$ cat config.mk
export PLATFORM = asap7
export DESIGN_NAME = tran_mb_ctrl
export DESIGN_NICKNAME = d
export VERILOG_FILES = /design/src/rtl/tran_pkg.sv /design/src/rtl/tran_dc_buf.sv /design/src/rtl/tran_mb_ctrl.sv
export SDC_FILE = /design/constraint.sdc
export NUM_CORES = 1
export LEC_CHECK = 0
export BUFFER_PORTS_ARGS = -buffer_cell BUFx4_ASAP7_75t_R
export CAP_MARGIN = 20
export CORE_AREA = 1 1 43.9 44.1
export CORNER = TC
export CTS_CLUSTER_DIAMETER = 25
export DETAILED_ROUTE_END_ITERATION = 8
export DIE_AREA = 0 0 44.9 45.1
export GPL_ROUTABILITY_DRIVEN = 1
export PLACE_DENSITY_LB_ADDON = 0.25
export SLEW_MARGIN = 20
export SYNTH_ARGS = -nofsm -noshare
export SYNTH_HDL_FRONTEND = slang
export SYNTH_SLANG_ARGS = --single-unit
$ cat constraint.sdc
# times in ps, capacitances in fF
create_clock -name clk -period 560 [get_ports clk]
set_input_delay 0 -clock clk [delete_from_list [all_inputs] [get_ports clk]]
set_output_delay 0 -clock clk [all_outputs]
set_load 3 [all_outputs]
$ cat src/rtl/tran_pkg.sv
// Shared types and constants for the 4x4 forward-transform macroblock controller.
package tran_pkg;

   localparam int DEF_COEF_W = 32;
   localparam int BLK_PER_MB = 16;
   localparam logic [3:0] LAST_BLK = 4'(BLK_PER_MB - 1);

   typedef logic signed [7:0] res_t;
   typedef res_t [15:0] res_blk_t;

   typedef logic signed [DEF_COEF_W-1:0] coef_t;
   typedef coef_t [15:0] coef_blk_t;

   typedef enum logic [1:0] {
      ST_IDLE  = 2'd0,
      ST_ISSUE = 2'd1,
      ST_OUT   = 2'd2
   } state_e;

endpackage

$ cat src/rtl/tran_dc_buf.sv
// DC coefficient collector for the Intra16x16 Hadamard stage.
// Built only when TRAN_DC_COLLECT_EN is defined.
`ifdef TRAN_DC_COLLECT_EN
module tran_dc_buf
   import tran_pkg::*;
#(
   parameter int COEF_W = DEF_COEF_W
) (
   input  logic                    clk,
   input  logic                    rst_n,
   input  logic                    wr_en,
   input  logic [3:0]              wr_idx,
   input  logic [COEF_W-1:0]       wr_data,
   input  logic                    clear,
   output logic                    dc_valid,
   output logic [15:0][COEF_W-1:0] dc_coeffs
);

   logic [15:0][COEF_W-1:0] dc_buf_q, dc_buf_d;
   logic [15:0][COEF_W-1:0] out_q, out_d;
   logic [15:0]             vld_q, vld_d;
   logic                    pulse_q, pulse_d;

   // The output snapshot is taken on block 15 so it stays put while the next MB refills dc_buf_q.
   always_comb begin
      dc_buf_d = dc_buf_q;
      vld_d    = vld_q;
      out_d    = out_q;
      pulse_d  = 1'b0;
      if (clear) begin
         vld_d = '0;
      end else if (wr_en) begin
         dc_buf_d[wr_idx] = wr_data;
         vld_d[wr_idx]    = 1'b1;
         if (wr_idx == LAST_BLK) begin
            vld_d = '0;
            if (&vld_q[14:0]) begin
               out_d   = {wr_data, dc_buf_q[14:0]};
               pulse_d = 1'b1;
            end
         end
      end
   end

   always_ff @(posedge clk or negedge rst_n) begin
      if (!rst_n) begin
         dc_buf_q <= '0;
         vld_q    <= '0;
         out_q    <= '0;
         pulse_q  <= 1'b0;
      end else begin
         dc_buf_q <= dc_buf_d;
         vld_q    <= vld_d;
         out_q    <= out_d;
         pulse_q  <= pulse_d;
      end
   end

   assign dc_valid  = pulse_q;
   assign dc_coeffs = out_q;

endmodule
`endif

$ cat src/rtl/tran_mb_ctrl.sv
// Sequences a 4x4 forward transform over the 16 blocks of a luma macroblock.
// Optional DC collection (dc_valid/dc_coeffs) is enabled by defining TRAN_DC_COLLECT_EN.
//
// state    | meaning
// ST_IDLE  | waiting for a residual block, in_ready high
// ST_ISSUE | tr_enable pulse, transform computing
// ST_OUT   | coefficients presented until the quantiser takes them
module tran_mb_ctrl
   import tran_pkg::*;
#(
   parameter int COEF_W   = DEF_COEF_W,
   parameter int MB_CNT_W = 16
) (
   input  logic                    clk,
   input  logic                    reset,
   input  logic                    in_valid,
   output logic                    in_ready,
   input  res_blk_t                in_residuals,
   input  logic                    mb_abort,
   output logic                    tr_enable,
   output res_blk_t                tr_residuals,
   input  logic [15:0][COEF_W-1:0] tr_transformed,
   output logic                    out_valid,
   input  logic                    out_ready,
   output logic [15:0][COEF_W-1:0] out_coeffs,
   output logic [3:0]              out_blk_idx,
   output logic                    out_mb_last,
   output logic [MB_CNT_W-1:0]     mb_count
`ifdef TRAN_DC_COLLECT_EN
   ,
   output logic                    dc_valid,
   output logic [15:0][COEF_W-1:0] dc_coeffs
`endif
);

   state_e              state_q, state_d;
   logic [3:0]          blk_cnt_q, blk_cnt_d;
   logic [MB_CNT_W-1:0] mb_count_q, mb_count_d;
   res_blk_t            tr_res_q, tr_res_d;
   logic                accept;
   logic                out_hs;

   assign accept = in_valid && in_ready;
   assign out_hs = (state_q == ST_OUT) && out_ready && !mb_abort;

   always_ff @(posedge clk or negedge reset) begin
      if (!reset) state_q <= ST_IDLE;
      else        state_q <= state_d;
   end

   always_comb begin
      state_d = state_q;
      case (state_q)
         ST_IDLE:  if (accept) state_d = ST_ISSUE;
         ST_ISSUE: state_d = ST_OUT;
         ST_OUT:   if (out_ready) state_d = accept ? ST_ISSUE : ST_IDLE;
         default:  state_d = ST_IDLE;
      endcase
      if (mb_abort) state_d = ST_IDLE;
   end

   // Abort masks in_ready so a block offered in the abort cycle is never latched.
   always_comb begin
      in_ready    = 1'b0;
      tr_enable   = 1'b0;
      out_valid   = 1'b0;
      out_mb_last = 1'b0;
      case (state_q)
         ST_IDLE:  in_ready = !mb_abort;
         ST_ISSUE: tr_enable = 1'b1;
         ST_OUT: begin
            out_valid   = 1'b1;
            out_mb_last = (blk_cnt_q == LAST_BLK);
            in_ready    = out_ready && !mb_abort;
         end
         default: ;
      endcase
   end

   always_comb begin
      blk_cnt_d  = blk_cnt_q;
      mb_count_d = mb_count_q;
      tr_res_d   = tr_res_q;
      if (accept) tr_res_d = in_residuals;
      if (mb_abort) begin
         blk_cnt_d = '0;
      end else if (out_hs) begin
         blk_cnt_d = blk_cnt_q + 4'd1;
         if (blk_cnt_q == LAST_BLK) mb_count_d = mb_count_q + 1'b1;
      end
   end

   always_ff @(posedge clk or negedge reset) begin
      if (!reset) begin
         blk_cnt_q  <= '0;
         mb_count_q <= '0;
         tr_res_q   <= '0;
      end else begin
         blk_cnt_q  <= blk_cnt_d;
         mb_count_q <= mb_count_d;
         tr_res_q   <= tr_res_d;
      end
   end

   assign tr_residuals = tr_res_q;
   assign out_coeffs   = tr_transformed;
   assign out_blk_idx  = blk_cnt_q;
   assign mb_count     = mb_count_q;

`ifdef TRAN_DC_COLLECT_EN
   tran_dc_buf #(.COEF_W(COEF_W)) u_dc_buf (
      .clk       (clk),
      .rst_n     (reset),
      .wr_en     (out_hs),
      .wr_idx    (blk_cnt_q),
      .wr_data   (tr_transformed[0]),
      .clear     (mb_abort),
      .dc_valid  (dc_valid),
      .dc_coeffs (dc_coeffs)
   );
`endif

endmodule

Word-level counts from Yosys, hierarchy flattened. Index checks and enable logic that the tools add are counted. W data, S select, Z words.

Add/sub/neg operators: 2. $mul: 0. Div/mod/pow operators: 0. Order comparisons: 0. Equality and inequality tests: 5. Shift-type cells: 0. Mux-type cells: 11. Bitwise operators: 1. Reduce and logical (&&, ||, !) cells: 9.

Operators by type and width (number): $add A16 B1 Y16 const B (1); $mux W4 (2); $mux W2 (3); $ne A3 B3 Y1 const B (2); $pmux W2 S3 (1); $add A4 B1 Y4 const B (1); $eq A4 B4 Y1 const B (1); $logic_and A1 B1 Y1 (4); $mux W1 (4); $reduce_and A3 Y1 (1); $eq A2 B1 Y1 const B (1); $eq A2 B2 Y1 const B (1); $logic_not A2 Y1 (1); $pmux W1 S2 (1); $reduce_and A2 Y1 (1); $reduce_bool A2 Y1 (1); $logic_not A1 Y1 (1); $not A1 Y1 (1).

Register bits: 150. Latch bits: 0. RAM bits: 0. ROM bits: 0. Input bits: 645. Output and inout port bits: 664. Word-level logic and storage cells: 47. Memories kept: 0.

Longest topological paths before layout. Gate-level depths: netlist of the first run.

Depth in word-level cells: 8. Depth in mapped cells: 6. Depth with buffers taken out: 4.

Worst setup path before layout of the first run. No wires, ideal clock.

Path kind: flip-flop to flip-flop. From: register blk_cnt_q[1], in the netlist out_blk_idx[1]. To: register mb_count_q[4], in the netlist mb_count[4]. Setup time: 28.0 ps. Arrival time: 258.6 ps. Required time: 532.0 ps. Slack: 273.4 ps. Stages on the path, launching flop included: 6. Buffers on the path: 1. Period minus slack after synthesis: 286.6 ps. Cell sequence: DFFASRHQNx1 -> OR4x1 -> OR5x1 -> BUFx3 -> OR5x1 -> XNOR2x1.

Longest elaborated chain between the ends: 2.

Ends and longest elaborated chain: start, declared (RTL line tran_mb_ctrl.sv:37) `logic [3:0] blk_cnt_q, blk_cnt_d;`; start signal, assigned (RTL line tran_mb_ctrl.sv:99) `blk_cnt_q <= blk_cnt_d;`; $eq A4 B4 Y1 (RTL line tran_mb_ctrl.sv:89) `if (blk_cnt_q == LAST_BLK) mb_count_d = mb_count_q + 1'b1;`; $reduce_and A3 Y1 (no line); end signal, assigned (RTL line tran_mb_ctrl.sv:100) `mb_count_q <= mb_count_d;`; end, declared (RTL line tran_mb_ctrl.sv:38) `logic [MB_CNT_W-1:0] mb_count_q, mb_count_d;`.

Every way passes these cells. A chain may end at the register's enable or synchronous reset.

Final worst setup path of the first run.
From: register state_q[1]. To: register tr_res_q, in the netlist tr_residuals[29].

Longest elaborated chain between the ends: 3. Elaborated cells between the ends (all ways): 4. Those cells by class: 1 x eq/ne; 1 x mux; 2 x reduce/logical.

Ends and longest elaborated chain: start, declared (RTL line tran_mb_ctrl.sv:36) `state_e state_q, state_d;`; start signal, assigned (RTL line tran_mb_ctrl.sv:48) `else state_q <= state_d;`; $eq A2 B2 Y1 or $logic_not A2 Y1 (tied branches) (RTL line tran_mb_ctrl.sv:68) `case (state_q)`; $pmux W1 S2 (*) (RTL line tran_mb_ctrl.sv:68); $logic_and A1 B1 Y1 (*) (RTL line tran_mb_ctrl.sv:43) `assign accept = in_valid && in_ready;`; end signal, assigned (RTL line tran_mb_ctrl.sv:101) `tr_res_q <= tr_res_d;`; end, declared (RTL line tran_mb_ctrl.sv:39) `res_blk_t tr_res_q, tr_res_d;`.

Mark *: on every way between the ends. The rest lies on a longest branch, timed or not.

==> impl_metrics.toml, run 1 <==
[status]
outcome = "completed"

[worst_hold_path]
holdCritPathClass = "input port to primary output"
hp-start = "tr_transformed[223]"
hold_end = "out_coeffs[223]"
hold_depth = 0

[synthesis]
syn_avg_cell_area_sq_um = 0.1140
seq_area_frac_synth_pct = 42.86
synth.distinct_cells = 21
ys.warnings.count = 1
synth_area_sq_um = 132.7
synth-seq-cells = 150
synth_cells = 1164

[pwr]
seqPwrFrac_pct = 26.2
intPower_w = 0.0008815
pwr-share-comb_pct = 33.4
p_sw_w = 0.0003692
p_per_area_nw_per_um2 = 6644
clkPwrFrac_pct = 40.4
p_leak_nw = 145.7
ir_drop_mv = 2.721
swShare_pct = 29.52

[setup_path]
rr_worst_depth = 6
r2r_start = "state_q[1]$_DFFE_PN0P_"
worst-r2r-setup-slack_ps = 202
cp-end-kind = "flip-flop"
worstPathArrival_ps = 414
crit_type = "flip-flop to flip-flop"
path_max_fanout = 37
start_kind = "flip-flop"
required_ps = 616
r2r_end = "tr_residuals[29]$_DFFE_PN0P_"

[floorplanning]
initial_utilization_pct = 7.217
die_y_microns = 45.10
std_cell_rows = 159
io_pins = 1309
core_area_sq_um = 1838
die_w_microns = 44.90
dieArea_sq_um = 2025

[clock_tree]
clk_path_buf_depth = 2
cts_buffers = 17
htree_levels = 4
postCtsResizedCells = 0
cts_tree = "done"
cts_root_buf = "BUFx16f"
worstSkewPairLatency_ps = 76
clkSlewWorstSetupHoldPaths_ps = 15
cts.sinks = 150

[global_route]
grt_max_degree = 56
grt_pass1_vias = 9361
globalRouteOverflowTotal = 0
grt_pass1_wl_microns = 8947
grt_use_total_pct = 4.205

[drt]
routedWlPerCell_microns = 3.669
firstDrtPassIters = 3
final_antenna_net_count = 0
drt_iter0_markers = 95
routed_wl_microns = 7337
vias = 10776
routed_via_density = 5.388
drc = 0

[layout]
layoutNonFillerInstCount = 2000
fin_nets = 2234
area_delta_synth_final_pct = 41.90
layout-drive-gt1-share_pct = 61.67
diodes = 0
fin_area_sq_um = 188.3

[sta]
rsz0062_at_grt = "false"
max_freq_mhz = 2795
maxSlewViolCount = 0
worst_pin_slew_ps = 179.6
fin_skew_ps = 6.809
period_share_pct = 63.90
setup_viol_count_final = 0
final.setup.tns_ps = 0
period_minus_slack_ps = 357.8
relSlewSlack_pct = 43.89
finalHoldViolCount = 0

[place]
gp_congestion = 0.5150
portBuffers = 284
place_area_sq_um = 141.3
place_inst = 1463
place_hpwl_microns = 5998

[flow_run]
maxCapViolCount = 0
[cells in the final DEF, fill, tap and decap left out, types with 3 or more instances in the layout]
cell type,n
BUFx24,17
AO21x1,128
XNOR2x2,13
DFFASRHQNx1,150
OR2x2,3
AND2x2,136
BUFx3,9
BUFx4,283
OAI21x1,3
INVx6,4
OR3x1,6
XNOR2x1,3
BUFx2,503
INVx1,153
OR4x1,8
TIEHIx1,150
INVx3,3
OR5x1,7
[worst max path at each step]
| stage | startpoint | to | slack, ps | cells past startpoint |
|---|---|---|---|---|
| after floorplan | out_blk_idx[1]$_DFFE_PN0P_ | mb_count[4]$_DFFE_PN0P_ | 273 | 5 |
| after global placement | state_q[1]$_DFFE_PN0P_ | tr_residuals[90]$_DFFE_PN0P_ | 216 | 5 |
| after detailed placement | state_q[1]$_DFFE_PN0P_ | tr_residuals[60]$_DFFE_PN0P_ | 218 | 5 |
| after CTS | state_q[1]$_DFFE_PN0P_ | tr_residuals[16]$_DFFE_PN0P_ | 202 | 6 |
| after global routing | state_q[1]$_DFFE_PN0P_ | tr_residuals[90]$_DFFE_PN0P_ | 170 | 6 |
| final | state_q[1]$_DFFE_PN0P_ | tr_residuals[29]$_DFFE_PN0P_ | 202 | 6 |
[critical path: stages (launching register included)]
cell and delay, ps:
DFFASRHQNx1 76, NOR2x1 24, OR4x1 60, INVx4 49, BUFx6f 47, AO21x1 30, BUFx2 18
[flip-flops by register name (all words and copies together), names as in the netlist]
name and count:
mb_count 16, out_blk_idx 4, state_q 2, tr_residuals 128
[synth_stat cells]
master	number	area share [%]
OR4x1	8	0.62
XNOR2x2	13	1.6
INVx1	154	5.1
BUFx3	1	0.066
AND4x1	1	0.077
OAI21x1	3	0.26
OR2x2	3	0.20
AND3x1	2	0.13
AND2x2	136	9.0
TIEHIx1	1	0.033
OA21x2	2	0.15
NOR3x1	1	0.12
OR5x1	7	0.62
BUFx2	542	30
NOR2x1	1	0.066
AO21x1	128	8.4
DFFASRHQNx1	150	43
AND5x1	1	0.088
OA211x2	1	0.088
XNOR2x1	3	0.40
OR3x1	6	0.40
[cell type report]
| type | instances | area (sq um) |
|---|---|---|
| Sequential cell | 150 | 56.86 |
| Fill cell | 7082 | 1650 |
| Tie cell | 150 | 6.561 |
| Clock buffer | 19 | 7.727 |
| Timing Repair Buffer | 800 | 67.51 |
| Tap cell | 398 | 11.61 |
| Inverter | 154 | 6.780 |
| Multi-Input combinational cell | 316 | 29.44 |
| Clock inverter | 13 | 1.793 |
[power by group through the flow]
stage,clock network [W],registers (W),logic (W)
5_1_grt,0.000534,0.000330,0.000442
3_5_place_dp,0,0.000333,0.000330
6_report,0.000505,0.000328,0.000418
2_1_floorplan,0,0.000331,0.000301
3_3_place_gp,0,0.000333,0.000331
4_1_cts,0.000523,0.000328,0.000392
[per-stage QoR]
step / worst slack, ps / total power (W) / hold slack, ps / utilization [%]
finish: 202.2 / 0.001251 / 0.05964 / 10.24
global route: 170.0 / 0.001306 / 0.06600 / 10.24
CTS: 201.8 / 0.001242 / -63.55 / 9.399
detailed placement: 217.6 / 0.0006632 / 0.06169 / 7.688
floorplan: 273.4 / 0.0006320 / -21.16 / -
global placement: 215.5 / 0.0006642 / 0.06169 / 7.688
[metal layers]
layer | wire [microns] | vias to the layer above | GRT usage, %
M1 | - | 3687 | -
M2 | 1747 | 5029 | 5.259
M3 | 1862 | 708 | 4.311
M4 | 1731 | 976 | 5.824
M5 | 1610 | 344 | 5.520
M6 | 352 | 32 | 2.023
M7 | 32 | - | 0.1406
[repair_timing]
item                                   4_1_cts  5_1_grt
endpoints found under the hold margin      209      126
hold buffers                               301      202
setup buffers                                0        0
[cells by family (layout without fill, tap and decap cells)]
group / Yosys count / after routing / synth area share (%)
other: 1 / 150 / 0.03297
AND/OR/NAND/NOR: 166 / 166 / 11.27
AO/OA/AOI/OAI: 134 / 134 / 8.945
flip-flops: 150 / 150 / 42.86
buffers and inverters: 697 / 986 / 34.92
XOR/XNOR: 16 / 16 / 1.967
No activity file was read; power rests on OpenSTA's default activity.
==> run 2: changes to the inputs <==
--- a/config.mk
+++ b/config.mk
@@ -7,11 +7,11 @@
 export LEC_CHECK = 0
 export BUFFER_PORTS_ARGS = -buffer_cell BUFx4_ASAP7_75t_R
 export CAP_MARGIN = 20
-export CORE_AREA = 1 1 43.9 44.1
+export CORE_AREA = 1 1 43.1 43.3
 export CORNER = TC
 export CTS_CLUSTER_DIAMETER = 25
 export DETAILED_ROUTE_END_ITERATION = 8
-export DIE_AREA = 0 0 44.9 45.1
+export DIE_AREA = 0 0 44.1 44.3
 export GPL_ROUTABILITY_DRIVEN = 1
 export PLACE_DENSITY_LB_ADDON = 0.25
 export SLEW_MARGIN = 20
==> constraint.sdc (replaced) <==
# times in ps, capacitances in fF
create_clock -name clk -period 330 [get_ports clk]
set_input_delay 0 -clock clk [delete_from_list [all_inputs] [get_ports clk]]
set_output_delay 0 -clock clk [all_outputs]
set_load 3 [all_outputs]
==> run 2 against run 1 <==
Against the previous run: via count up 3.2%; sequential share of layout area down 0.75 points; cell count up 4.9%; sequential power up 69%; clock skew up 3.2 ps; utilization up 0.66 points; register-to-register slack worse by 180 ps; setup slack worse by 180 ps; sequential cell count unchanged; critical path type unchanged.
==> impl_metrics.toml, run 2 (synthesized netlist as in run 1, its figures left out) <==
[sta]
period_minus_slack_ps = 306.3
final.setup.tns_ps = 0
relSlewSlack_pct = 59.29
worst_pin_slew_ps = 130.3
fin_skew_ps = 10.02
period_share_pct = 92.82
maxSlewViolCount = 0
setup_viol_count_final = 0
whs_ps = 0.06112
max_freq_mhz = 3265
finalHoldViolCount = 0

[drt]
dr.max_layer_used = "M7"
route.m3.wl_microns = 1855
drt-m2-wl_microns = 1668
final_antenna_net_count = 0
wl_m4_microns = 1801
routed_wl_microns = 7316
vias = 11116
routedWlPerCell_microns = 3.489
routed_via_density = 5.301
firstDrtPassIters = 4
drt_iter0_markers = 209
drc = 0

[layout]
mostFrequentLayoutCells = "592 x BUFx2, 284 x BUFx4, 153 x INVx1"
largest_register_ff_count = 128
fill_cells = 6781
seqCellArea_sq_um = 56.86
multi_input_area_sq_um = 29.44
area_delta_synth_final_pct = 45.54
layout_commonest_cell = "BUFx2"
diodes = 0
fin_nets = 2339
layout-drive-gt1-share_pct = 64.01

[global_route]
grt_use_total_pct = 4.313
grt_max_degree = 45
grt_pass1_wl_microns = 8875
globalRouteOverflowTotal = 0
grt_pass1_vias = 9474

[floorplanning]
core_area_sq_um = 1772
io_pins = 1309
initial_utilization_pct = 7.488
die_y_microns = 44.30
std_cell_rows = 156
die_w_microns = 44.10
dieArea_sq_um = 1954

[setup_path]
path_max_fanout = 41
cp_cell_sequence = "NOR2x1, OR4x1, BUFx3, BUFx6f, AND2x2, AO21x1, BUFx2"
critPathMaxStageDelay_ps = 61
crit_type = "flip-flop to flip-flop"
start_kind = "flip-flop"
cp-end-kind = "flip-flop"
required_ps = 409
worstPathArrival_ps = 385
slowest_stage = "DFFASRHQNx1"

[clock_tree]
cts_tree = "done"
cts_root_buf = "BUFx8"
clk_path_buf_depth = 2
htree_levels = 4
worstSkewPairLatency_ps = 90
clkSlewWorstSetupHoldPaths_ps = 14
cts.sinks = 150
cts_buffers = 17

[flow_run]
maxCapViolCount = 0

[pwr]
p_leak_nw = 149.9
p_per_area_nw_per_um2 = 10100
ir_drop_mv = 4.301

[worst_hold_path]
holdCritPathClass = "input port to primary output"

[place]
gp_congestion = 0.5154
portBuffers = 284
place_hpwl_microns = 5993

[status]
outcome = "completed"
run 2: worst max-delay path: cells and delay by family, from the launching register on:
| kind | cells | cell delay, ps |
|---|---|---|
| DFF | 1 | 61 |
| buffers and inverters | 3 | 72 |
| AOI/OAI and AO/OA | 1 | 22 |
| and+or+nand+nor | 3 | 110 |
run 2: power breakdown:
group          total [W]  leakage, nW  switching [W]  internal [W]
registers       0.000555         25.2      0.0000248      0.000530
clock network   0.000665         10.2       0.000277      0.000388
logic           0.000730          114       0.000302      0.000428
total            0.00195          150       0.000603       0.00135
run 2: final cells by class:
cell class	count	area share [%]
tie	150	3.398
clock inverter	10	0.4530
inverter	154	3.511
timing repair buffer	905	39.01
multi-input combinational	316	15.24
tap	391	5.905
clock buffer	21	3.035
sequential	150	29.45
run 2: final timing paths:
check / from / to / slack, ps / cells past startpoint
max: state_q[1]$_DFFE_PN0P_ / tr_residuals[5]$_DFFE_PN0P_ / 24 / 7
min in group asynchronous: reset / tr_residuals[22]$_DFFE_PN0P_ / 7 / 5
max in group asynchronous: reset / mb_count[13]$_DFFE_PN0P_ / 259 / 5
min reg2reg: mb_count[4]$_DFFE_PN0P_ / mb_count[4]$_DFFE_PN0P_ / 73 / 2
min: tr_transformed[306] / out_coeffs[306] / 0.06 / 0
max reg2reg: state_q[1]$_DFFE_PN0P_ / tr_residuals[5]$_DFFE_PN0P_ / 24 / 7
run 2: per-layer routing:
| metal | global-route usage (%) | vias to the layer above |
|---|---|---|
| M7 | 0.6310 | - |
| M6 | 2.138 | 38 |
| M5 | 5.393 | 322 |
| M4 | 6.002 | 918 |
| M3 | 4.350 | 722 |
| M2 | 5.324 | 5218 |
| M1 | - | 3898 |
run 2: stage by stage:
stage          cell area [sq um]  util, %  setup WS, ps  power (W)  std cells
5_1_grt                    193.1    10.90      -0.09742   0.002042       2097
3_3_place_gp               143.2    8.081         13.79   0.001131       1475
4_1_cts                    172.0    9.709         16.52   0.001918       1808
2_1_floorplan              139.2        -         43.42   0.001072       1313
6_report                   193.1    10.90         23.69   0.001950       2097
3_5_place_dp               143.2    8.081         14.82   0.001129       1475
run 2: timing repair:
item / 4_1_cts / 5_1_grt
setup buffers: 0 / 0
hold buffers: 302 / 289
endpoints found under the hold margin: 189 / 136
